===== src/rtl/operand_sweep_pkg.sv =====
// ============================================================================
// Module      : operand_sweep_pkg
// Description : Shared definitions for the operand sweep driver: the 2-bit
//               state encoding and the width of the captured result table.
// Revision    : 1.0 - initial release
// ============================================================================
`default_nettype none

package operand_sweep_pkg;

  // One 2-bit result per {a,b} combination: 16 entries x 2 bits.
  localparam int TABLE_W = 32;

  typedef enum logic [1:0] {
    ST_IDLE    = 2'd0,
    ST_SETTLE  = 2'd1,
    ST_CAPTURE = 2'd2,
    ST_DONE    = 2'd3
  } state_e;

endpackage

`default_nettype wire


===== src/rtl/operand_sweep.sv =====
// ============================================================================
// Module      : operand_sweep
// Description : Drives a 2-bit combinational function stage through all 16
//               {a,b} operand combinations, waits SETTLE cycles after each
//               change, captures the stage's c output into a 32-bit table.
// Revision    : 1.0 - initial release
// ----------------------------------------------------------------------------
// Parameters:
//   SETTLE     - cycles operands are held before capture (legal 1..15)
// Ports:
//   clk        - sole clock, rising edge
//   rst        - asynchronous active-high reset
//   start      - begin a sweep; sampled only in IDLE
//   a, b       - operands to the function stage ({a,b} = current index)
//   c          - result returned by the function stage
//   busy       - high while in SETTLE or CAPTURE
//   done       - one-cycle pulse in the DONE state
//   valid      - table_out holds a complete sweep
//   table_out  - bits [2k+1:2k] hold c captured for index k = {a,b}
// ============================================================================
`default_nettype none

module operand_sweep
  import operand_sweep_pkg::*;
#(
  parameter int SETTLE = 1
) (
  input  logic               clk,
  input  logic               rst,
  input  logic               start,
  output logic [1:0]         a,
  output logic [1:0]         b,
  input  logic [1:0]         c,
  output logic               busy,
  output logic               done,
  output logic               valid,
  output logic [TABLE_W-1:0] table_out
);

  localparam logic [3:0] SETTLE_LAST = 4'(SETTLE - 1);
  localparam logic [3:0] IDX_LAST    = 4'hF;

  state_e               state_q, state_d;
  logic [3:0]           idx_q,   idx_d;
  logic [3:0]           cnt_q,   cnt_d;
  logic [TABLE_W-1:0]   table_q, table_d;
  logic                 valid_q, valid_d;
  logic                 busy_q,  busy_d;
  logic                 done_q,  done_d;
  logic [4:0]           bit_sel;

  // Bit offset of the current index's 2-bit entry in the table.
  assign bit_sel = {idx_q, 1'b0};

  always_comb begin
    state_d = state_q;
    idx_d   = idx_q;
    cnt_d   = cnt_q;
    table_d = table_q;
    valid_d = valid_q;

    case (state_q)
      ST_IDLE: begin
        // Clearing happens only on an accepted start so a finished table
        // stays readable while idling.
        if (start) begin
          state_d = ST_SETTLE;
          idx_d   = 4'd0;
          cnt_d   = 4'd0;
          table_d = '0;
          valid_d = 1'b0;
        end
      end

      ST_SETTLE: begin
        cnt_d = cnt_q + 4'd1;
        if (cnt_q == SETTLE_LAST) begin
          state_d = ST_CAPTURE;
        end
      end

      ST_CAPTURE: begin
        table_d[bit_sel +: 2] = c;
        // Index 15 never wraps here; it returns to 0 only via DONE.
        if (idx_q == IDX_LAST) begin
          state_d = ST_DONE;
        end else begin
          idx_d   = idx_q + 4'd1;
          cnt_d   = 4'd0;
          state_d = ST_SETTLE;
        end
      end

      ST_DONE: begin
        valid_d = 1'b1;
        idx_d   = 4'd0;
        state_d = ST_IDLE;
      end

      default: begin
        state_d = ST_IDLE;
      end
    endcase

    // Status outputs are registered from the next state so they line up
    // exactly with the state they describe.
    busy_d = (state_d == ST_SETTLE) || (state_d == ST_CAPTURE);
    done_d = (state_d == ST_DONE);
  end

  always_ff @(posedge clk or posedge rst) begin
    if (rst) begin
      state_q <= ST_IDLE;
      idx_q   <= 4'd0;
      cnt_q   <= 4'd0;
      table_q <= '0;
      valid_q <= 1'b0;
      busy_q  <= 1'b0;
      done_q  <= 1'b0;
    end else begin
      state_q <= state_d;
      idx_q   <= idx_d;
      cnt_q   <= cnt_d;
      table_q <= table_d;
      valid_q <= valid_d;
      busy_q  <= busy_d;
      done_q  <= done_d;
    end
  end

  // Operands follow the index directly, so they only move on the edge that
  // leaves CAPTURE (or DONE, which returns idx to 0).
  assign a         = idx_q[3:2];
  assign b         = idx_q[1:0];
  assign busy      = busy_q;
  assign done      = done_q;
  assign valid     = valid_q;
  assign table_out = table_q;

endmodule

`default_nettype wire

===== config.mk =====
export PLATFORM = asap7
export DESIGN_NAME = operand_sweep
export DESIGN_NICKNAME = d
export VERILOG_FILES = /design/src/rtl/operand_sweep_pkg.sv /design/src/rtl/operand_sweep.sv
export SDC_FILE = /design/constraint.sdc
export NUM_CORES = 1
export LEC_CHECK = 0
export BUFFER_PORTS_ARGS = -buffer_cell BUFx2_ASAP7_75t_R
export CAP_MARGIN = 20
export CORE_MARGIN = 1
export CORE_UTILIZATION = 55
export CORNER = BC
export CTS_CLUSTER_DIAMETER = 50
export DETAILED_ROUTE_END_ITERATION = 12
export GPL_TIMING_DRIVEN = 0
export PLACE_DENSITY = 0.85
export SYNTH_ARGS = -nofsm -noshare
export SYNTH_HDL_FRONTEND = slang
export SYNTH_SLANG_ARGS = --single-unit

===== constraint.sdc =====
# times in ps, capacitances in fF
create_clock -name clk -period 555 [get_ports clk]
set_clock_uncertainty 20 [all_clocks]
set_input_delay 27.75 -clock clk [delete_from_list [all_inputs] [get_ports clk]]
set_output_delay 27.75 -clock clk [all_outputs]
set_load 5 [all_outputs]

==> results_dict.tcl, run 1 <==
set metrics [dict create \
    p_sw_uw 172 \
    critical_path.max_stage_delay_ps 61 \
    io_buffers 43 \
    cp-endpoint "table_out[8]" \
    drt-initial-drc-count 88 \
    die_x_um 9.84 \
    cp-start-kind "flop" \
    crit_family "buffers and inverters" \
    drcViolationCount 0 \
    wl_m3_um 345 \
    startpoint "state_q[1]" \
    grt_pass1_vias 2356 \
    numCtsBuffers 5 \
    cts_resized 0 \
    finalSetupViolations 0 \
    timing.rr.end "table_out[8]" \
    cellLeakagePower_uw 0.0213 \
    wl_per_cell_um 1.68 \
    comb_power_share_pct 50.0 \
    clkPwrFrac_pct 18.3 \
    grt_pass1_wl_um 1090 \
    p_per_area_mw_per_mm2 8740 \
    ff2ff_path_depth 5 \
    diodes 0 \
    p_seq_share_pct 31.8 \
    post-route-period-util_pct 41.3 \
    cp_max_fo 10 \
    drv_slew 0 \
    swShare_pct 46.6 \
    ys_seq_area_share_pct 50.5 \
    syn2layout_area_growth_pct 25.0 \
    fin_setup_tns_ps 0 \
    root_buffer "BUFx2" \
    synth-seq-cells 45 \
    gr-total-overflow 0 \
    peakVddDrop_v 0.00271 \
    maxCapViolCount 0 \
    layout_common_cells "BUFx2, INVx1, DFFASRHQNx1, TIEHIx1, AO21x1" \
    yosys-top-cells-area "DFFASRHQNx1, INVx1, OA21x2" \
    path_buf_inv 2 \
    wirelength_um 675 \
    critPathKind "flop to flop" \
    finalPower_uw 369 \
    p_int_uw 197 \
    drtAntennaViolNets 0 \
    row_count 28 \
    cts_buffer_depth 2 \
    postCtsSetupBuffers 0 \
    cts.htree.levels 2 \
    die_area_um2 96.7 \
    postSynthCellCount 240 \
    critPathArrivalTime_ps 237 \
    final_common_cell "BUFx2" \
    clk_pin_slew_ps 30 \
    core_um2 58.8 \
    end_kind "flop" \
    netlist_area_um2 33.8 \
    initial_core_util_pct 57.4 \
    synth_top_area_cell "DFFASRHQNx1" \
    nNetsFinal 349 \
    grt_max_degree 19 \
    rsz0062_at_grt "false" \
    drt_pass1_iterations 4 \
    worstPathRequired_ps 563 \
    dr_total_vias 2593 \
    r2r_slack_ps 326 \
    yosys_warnings 1 \
    dr_wl_m4_um 81 \
    cts_tree "done" \
    hold_buffers 6 \
    die_h_um 9.84 \
    hold_ws_ps 1.58 \
    hold_path_class "primary input to flop" \
    dp_hpwl_um 516 \
    clk_latency_ps 41 \
    clock.fmax_mhz 4370 \
    slowest_stage "DFFASRHQNx1" \
    clock-sinks 45 \
    highest_layer "M5" \
    worstReg2RegStart "state_q[1]" \
    hold_violations 0 \
    path_cells "INVx1 -> AND4x1 -> BUFx2 -> AO32x1 -> OA21x2" \
    wl_m2_um 224 \
    io_pins 44 \
    synth_area_per_cell_um2 0.141 \
    period_minus_slack_ps 229 \
    grt_usage_pct 8.65 \
    routabilityCongestion 0.542 \
    slew_headroom_pct 72.3 \
    crit_cells 5 \
    yosys.cell_types.count 31 \
    drive_above_1_share_pct 31.9 \
    outcome "complete, no violations" \
    tightest_slew_ps 88.6 \
    avgViaCountPerCell 6.47 \
    netlist.area_leader.share_pct 50.5 \
]
## layer usage
metal | global-route usage (%) | vias up
M1 | - | 972
M6 | 0 | 0
M5 | 2.25 | 0
M2 | 18.9 | 1376
M4 | 2.75 | 41
M3 | 18.2 | 204
M7 | 0 | -
## cells in the mapped netlist, drive strengths merged
library cell,number
OR4,5
NAND2,8
TIEHI,1
BUF,12
NOR2,8
AOI22,1
DFFASRHQN,45
AOI21,2
OA21,19
XNOR2,2
OAI21,14
INV,47
AND2,5
AND5,1
OR3,5
OR5,6
AO21,21
AOI211,1
OR2,4
AO32,6
AND4,8
AND3,18
OA211,1
## power groups by stage
stage	registers [uW]	clock network (uW)	logic, uW
5_1_grt	118	70.4	192
3_5_place_dp	120	0	182
6_report	117	67.3	184
2_1_floorplan	118	0	153
4_1_cts	117	67.4	183
3_3_place_gp	119	0	178
## worst min-delay path: stages
cell	delay [ps]
BUFx2	11
BUFx2	15
AND3x1	11
AO21x1	12
## cells by family after synthesis
logic type	share of synthesized area [%]
DFF	50.5
and+or+nand+nor	19.3
AOI/OAI and AO/OA	20.2
buffers and inverters	8.98
other	0.130
xor gates and xnor gates	0.950
## cell type report
class	instances	area [um2]
timing repair buffer	53	4.13
inverter	47	2.11
multi-input combinational	135	13.6
buffer	12	0.919
clock buffer	6	0.598
tap	56	1.63
sequential	45	17.1
fill	326	16.6
clock inverter	2	0.146
tie	45	1.97
## worst min path at each step
| stage | startpoint | end | depth (start not counted) |
|---|---|---|---|
| 4_1_cts | start | state_q[0] | 4 |
| 3_3_place_gp | valid | valid | 1 |
| 3_5_place_dp | valid | valid | 1 |
| 2_1_floorplan | start | state_q[0] | 2 |
| 6_report | c[0] | table_out[12] | 4 |
| 5_1_grt | c[0] | table_out[12] | 4 |
## state kept, by name (all words and copies together) (netlist names)
register   count
busy           1
cnt_q          4
done           1
idx_q          4
state_q        2
table_out     32
valid          1
## through the flow
stage	utilization, %	instance area (um2)	worst slack [ps]	cells
final	71.8	42.2	326	401
after global routing	71.8	42.2	320	401
after CTS	71.5	42.0	328	399
after detailed placement	69.5	40.9	334	385
after global placement	68.8	40.5	335	383
after floorplan	-	35.7	347	284
Note: power is estimated with default switching activity, not from simulation.
==> inputs of run 2 (changes only) <==
--- a/config.mk
+++ b/config.mk
@@ -5,6 +5,7 @@
 export SDC_FILE = /design/constraint.sdc
 export NUM_CORES = 1
 export LEC_CHECK = 0
+export ABC_AREA = 1
 export BUFFER_PORTS_ARGS = -buffer_cell BUFx2_ASAP7_75t_R
 export CAP_MARGIN = 20
 export CORE_MARGIN = 1
==> constraint.sdc (replaced) <==
# times in ps, capacitances in fF
create_clock -name clk -period 211 [get_ports clk]
set_clock_uncertainty 20 [all_clocks]
set_input_delay 10.55 -clock clk [delete_from_list [all_inputs] [get_ports clk]]
set_output_delay 10.55 -clock clk [all_outputs]
set_load 5 [all_outputs]
==> run 2 against run 1 <==
Net effect: global-route usage shrank 0.23 points; hold slack improved by 3.9 ps; register-to-register slack lost 320 ps; clock power rose to 3.1 times the previous value; combinational power is 130% higher; worst setup slack worse by 320 ps; sequential cell count unchanged; core utilization increased by 0.34 points; clock-buffer cell count up 2; synthesized cell count rose by 5.0%; die area grew 6.1%; cell count grew 5.0%; critical path type unchanged; largest power group unchanged.
==> results_dict.tcl, run 2 <==
set metrics [dict create \
    ff2ff_path_depth 5 \
    root_buffer "BUFx2" \
    drv_slew 0 \
    drt_pass1_iterations 3 \
    netlist.area_leader.share_pct 46.9 \
    wirelength_um 649 \
    synthArstFlopShare_pct 100 \
    cp-start-kind "flop" \
    dr_total_vias 2439 \
    period_minus_slack_ps 202 \
    cp_max_fo 10 \
    grt_pass1_vias 2402 \
    r2r_slack_ps 9 \
    p_sw_uw 420 \
    drive_above_1_share_pct 27.0 \
    largest_reg_flops 32 \
    layout_common_cells "BUFx2, OAI21x1, INVx1" \
    path_buf_inv 2 \
    clock.fmax_mhz 4950 \
    grt_usage_pct 8.41 \
    tightest_slew_ps 54.5 \
    io_pins 44 \
    nNetsFinal 367 \
    synthTopCellsByCount "OAI21x1, INVx1, DFFASRHQNx1, NAND2x1, NOR2x1" \
    synth_top_area_cell "DFFASRHQNx1" \
    wl_m3_um 361 \
    die_area_um2 103 \
    highest_layer "M5" \
    numCtsBuffers 5 \
    core_um2 63.4 \
    dr_wl_m4_um 53 \
    swShare_pct 45.6 \
    setup_slack_ps 9.08 \
    drtAntennaViolNets 0 \
    final_common_cell "BUFx2" \
    critPathKind "flop to flop" \
    end_kind "flop" \
    die_h_um 10.1 \
    p_seq_share_pct 32.1 \
    critical_path.max_stage_delay_ps 62 \
    crit_cells 5 \
    dpl.cell_count 397 \
    synth-seq-cells 45 \
    cts.htree.levels 2 \
    netlist_area_um2 36.4 \
    synth_ff_type "DFFASRHQNx1" \
    yosys_warnings 1 \
    gr-total-overflow 0 \
    syn2layout_area_growth_pct 25.8 \
    wl_per_cell_um 1.54 \
    drcViolationCount 0 \
    path_cells "AND3x1 -> INVx2 -> BUFx4f -> OAI21x1 -> OAI21x1" \
    critPathArrivalTime_ps 209 \
    fillers 330 \
    postSynthCellCount 252 \
    ys_seq_area_share_pct 46.9 \
    rsz0062_at_grt "false" \
    utilization_pct 72.1 \
    yosys.cell_types.count 25 \
    routabilityCongestion 0.531 \
    row_count 29 \
    cellLeakagePower_uw 0.0218 \
    maxCapViolCount 0 \
    p_int_uw 501 \
    diodes 0 \
    grt_pass1_wl_um 1090 \
    clkPwrFrac_pct 22.6 \
    cts_buffer_depth 2 \
    fin_setup_tns_ps 0 \
    initial_core_util_pct 57.3 \
    hold_violations 0 \
    post-route-period-util_pct 95.7 \
    outcome "complete, no violations" \
    comb_power_share_pct 45.3 \
    stdcell_count 421 \
    hold_ws_ps 5.48 \
    finalSetupViolations 0 \
    peakVddDrop_v 0.00499 \
    clk_latency_ps 40 \
    crit_family "flip-flops" \
    pre_cts_slack_ps 8.52 \
    holdPathStages 6 \
    wl_m2_um 206 \
    grt_max_degree 24 \
    p_per_area_mw_per_mm2 20100 \
    cp_common_cell "OAI21x1" \
    yosys-top-cells-area "DFFASRHQNx1, OAI21x1, NAND2x1" \
    slew_headroom_pct 83.0 \
    yosysMostFrequentCell "OAI21x1" \
    drt-initial-drc-count 20 \
    synth_area_per_cell_um2 0.144 \
    worstPathRequired_ps 218 \
    io_buffers 41 \
    slowest_stage "DFFASRHQNx1" \
    hold_path_class "primary input to flop" \
    clock-sinks 45 \
    avgViaCountPerCell 5.79 \
    clk_pin_slew_ps 29 \
    cts_resized 0 \
    cts_tree "done" \
    die_x_um 10.1 \
    dp_hpwl_um 510 \
]
run 2: cell count changes after synthesis, moves of 11 or more:
cell     previous run  this run
AO21x1             20         8
NAND3x1             0        11
NAND2x1             8        26
AND3x1             18         6
OA21x2             19         1
OAI21x1            14        53
run 2: what timing repair did:
action / 4_1_cts / 5_1_grt
hold buffers: 15 / 0
endpoints found under the hold margin: 71 / 0
setup buffers: 0 / 1
setup endpoints to repair: 0 / 20
run 2: worst min-delay path, cell delays in order:
cell     delay (ps)
BUFx2            10
BUFx2            12
BUFx2            14
AND3x1           16
NAND2x1          11
OAI21x1           6
run 2: cell type report:
type	instances	area [um2]	area share (%)
Multi-Input combinational cell	143	16.0	35.0
Sequential cell	45	17.1	37.3
Tie cell	45	1.97	4.30
Clock buffer	8	0.948	2.07
Inverter	56	2.62	5.74
Buffer	7	0.612	1.34
Tap cell	58	1.69	3.70
Timing Repair Buffer	59	4.81	10.5
run 2: through the flow:
stage,total power [uW],instance area (um2)
finish,921,45.7
global route,950,45.7
CTS,913,45.6
detailed placement,705,43.6
global placement,693,43.0
floorplan,643,38.3
run 2: path summary, 6_finish.rpt:
| check | from | end |
|---|---|---|
| setup reg to reg | state_q[1] | table_out[26] |
| hold reg to reg | table_out[28] | table_out[28] |
| setup / recovery | state_q[1] | table_out[26] |
| min in group asynchronous | rst | table_out[3] |
| hold / removal | c[0] | table_out[26] |
| max in group asynchronous | rst | table_out[17] |
run 2: logic make-up (layout without fill, tap and decap cells):
| group | Yosys count | count (layout) | share of synthesized area (%) |
|---|---|---|---|
| flip-flops | 45 | 45 | 46.9 |
| AND/OR/NAND/NOR | 74 | 74 | 22.4 |
| buffers and inverters | 63 | 130 | 8.90 |
| other | 1 | 45 | 0.120 |
| AO/OA/AOI/OAI | 69 | 69 | 21.7 |
run 2: metal layers:
layer | up-vias | GRT usage [%]
M7 | - | 0
M6 | 0 | 0
M5 | 0 | 2.66
M4 | 33 | 2.35
M3 | 122 | 19.0
M2 | 1326 | 16.7
M1 | 958 | -
run 2: power groups by stage:
stage / clock network (uW) / logic (uW) / registers [uW]
finish: 208 / 417 / 295
global route: 217 / 435 / 297
CTS: 210 / 399 / 305
detailed placement: 0 / 393 / 312
global placement: 0 / 383 / 310
floorplan: 0 / 336 / 307
==> inputs of run 3 (changes only) <==
--- a/config.mk
+++ b/config.mk
@@ -15,6 +15,7 @@
 export DETAILED_ROUTE_END_ITERATION = 12
 export GPL_TIMING_DRIVEN = 0
 export PLACE_DENSITY = 0.85
+export RECOVER_POWER = 100
 export SYNTH_ARGS = -nofsm -noshare
 export SYNTH_HDL_FRONTEND = slang
 export SYNTH_SLANG_ARGS = --single-unit
==> run 3 against run 2 <==
Net effect: sequential share of layout area up 0.54 points; hold slack got worse by 0.17 ps; first-iteration DRC count is 25% lower.
==> results_dict.tcl, run 3 (synthesized netlist as in run 2, its figures left out) <==
set metrics [dict create \
    row_count 29 \
    drcViolationCount 0 \
    finalSetupViolations 0 \
    diodes 0 \
    drive_above_1_share_pct 26.4 \
    core_um2 63.4 \
    critPathArrivalTime_ps 210 \
    period_minus_slack_ps 203 \
    final_common_cell "BUFx2" \
    wl_per_cell_um 1.54 \
    r2r_slack_ps 8 \
    hold_path_class "primary input to flop" \
    gr-total-overflow 0 \
    clkPwrFrac_pct 22.8 \
    top_usage_layer "M3" \
    cp_max_fo 7 \
    clock.fmax_mhz 4940 \
    drv_slew 0 \
    root_buffer "BUFx2" \
    worstHoldEndpoint "state_q[0]" \
    timing.rr.end "cnt_q[0]" \
    io_buffers 41 \
    maxCapViolCount 0 \
    drt_pass1_iterations 3 \
    fillers 335 \
    m3_usage_pct 19.0 \
    worstReg2RegStart "state_q[0]" \
    swShare_pct 45.7 \
    cts_resized 0 \
    dp_hpwl_um 510 \
    clk_pin_slew_ps 29 \
    post-route-period-util_pct 96.0 \
    critPathKind "flop to flop" \
    grt_pass1_wl_um 1090 \
    dr_wl_m4_um 57 \
    syn2layout_area_growth_pct 24.0 \
    end_kind "flop" \
    numCtsBuffers 5 \
    hold_violations 0 \
    stdcell_count 421 \
    die_x_um 10.1 \
    drtAntennaViolNets 0 \
    holdPathStages 6 \
    grt_max_degree 24 \
    cts_tree "done" \
    rsz0062_at_grt "false" \
    ff2ff_path_depth 7 \
    cp-start-kind "flop" \
    clock-sinks 45 \
    p_seq_share_pct 32.3 \
    initial_core_util_pct 57.3 \
    tightest_slew_ps 75.1 \
    cts.htree.levels 2 \
    grt_use_m2_pct 16.7 \
    drt-initial-drc-count 15 \
    largest_reg_flops 32 \
    layout_common_cells "BUFx2, OAI21x1, INVx1" \
    clk_latency_ps 40 \
    grt_pass1_vias 2402 \
    wl_m2_um 207 \
    slew_headroom_pct 76.5 \
    wirelength_um 648 \
    avgViaCountPerCell 5.80 \
    fin_setup_tns_ps 0 \
    io_pins 44 \
    p_per_area_mw_per_mm2 20300 \
    p_int_uw 497 \
    outcome "complete, no violations" \
    multi_input_area_um2 15.8 \
    routabilityCongestion 0.531 \
    layout.area.seq_um2 17.1 \
    worstPathRequired_ps 219 \
    die_area_um2 103 \
    peakVddDrop_v 0.00498 \
    grt_use_m4_pct 2.35 \
    p_sw_uw 418 \
    dr_total_vias 2443 \
    cts_buffer_depth 2 \
    wl_m3_um 356 \
    die_h_um 10.1 \
    cellLeakagePower_uw 0.0212 \
    dpl.cell_count 397 \
    comb_power_share_pct 45.0 \
    grt_usage_pct 8.41 \
    worstHoldStart "start" \
    nNetsFinal 367 \
]
[run 3: cell count changes in the layout (fill, tap and decap cells not counted)]
cell	previous run	this run
BUFx2	63	67
BUFx3	4	2
BUFx12f	1	0
BUFx16f	1	0
NOR2x1	13	14
NOR2x2	5	4
NOR3x1	1	2
NOR3x2	1	0
[run 3: routing by layer]
layer / vias to the layer above / part of all wire, %
M1: 959 / -
M2: 1324 / 32
M3: 126 / 55
M4: 34 / 8.8
M5: 0 / 4.2
M6: 0 / 0
M7: - / 0
[run 3: metrics by stage]
step                      total power [uW]  util, %  worst slack, ps  cell area (um2)  hold WS [ps]
after floorplan                        643        -             19.8             38.3          11.1
after global placement                 693     67.7             10.4             43.0          17.8
after detailed placement               705     68.7             8.52             43.6          18.1
after CTS                              913     71.9             4.01             45.6          3.99
after global routing                   944     71.1             3.83             45.1          4.39
final                                  915     71.1             8.47             45.1          5.31
[run 3: what timing repair did]
| item | CTS | global route |
|---|---|---|
| hold buffers | 15 | 0 |
| setup buffers | 0 | 1 |
| endpoints found under the hold margin | 71 | 0 |
| endpoints found under the setup margin | 0 | 20 |
[run 3: layout make-up]
cell class | count | area share, %
Sequential cell | 45 | 37.8
Multi-Input combinational cell | 143 | 35.1
Timing Repair Buffer | 59 | 9.70
Inverter | 56 | 5.82
Tie cell | 45 | 4.37
Tap cell | 58 | 3.75
Clock buffer | 8 | 2.10
Buffer | 7 | 1.29
[run 3: worst max-delay path by stage]
stage                          start            end  slack (ps)
after floorplan           state_q[0]   table_out[0]          20
after global placement    state_q[0]  table_out[26]          10
after detailed placement  state_q[0]  table_out[26]           9
after CTS                 state_q[0]   table_out[0]           4
after global routing      state_q[1]  table_out[18]           4
final                     state_q[0]       cnt_q[0]           8
[run 3: power by group through the flow]
stage	Clock [uW]	Sequential [uW]	Combinational, uW
3_3_place_gp	0	310	383
6_report	208	295	411
5_1_grt	217	297	430
2_1_floorplan	0	307	336
3_5_place_dp	0	312	393
4_1_cts	210	305	399
[run 3: worst max-delay path, stage by stage, from the launching register on]
cell         delay (ps)
DFFASRHQNx1          46
BUFx6f               18
INVx4                 7
NOR2x2               19
NAND2x2               9
NOR2x1               32
NOR2x2               23
AOI21x1              12
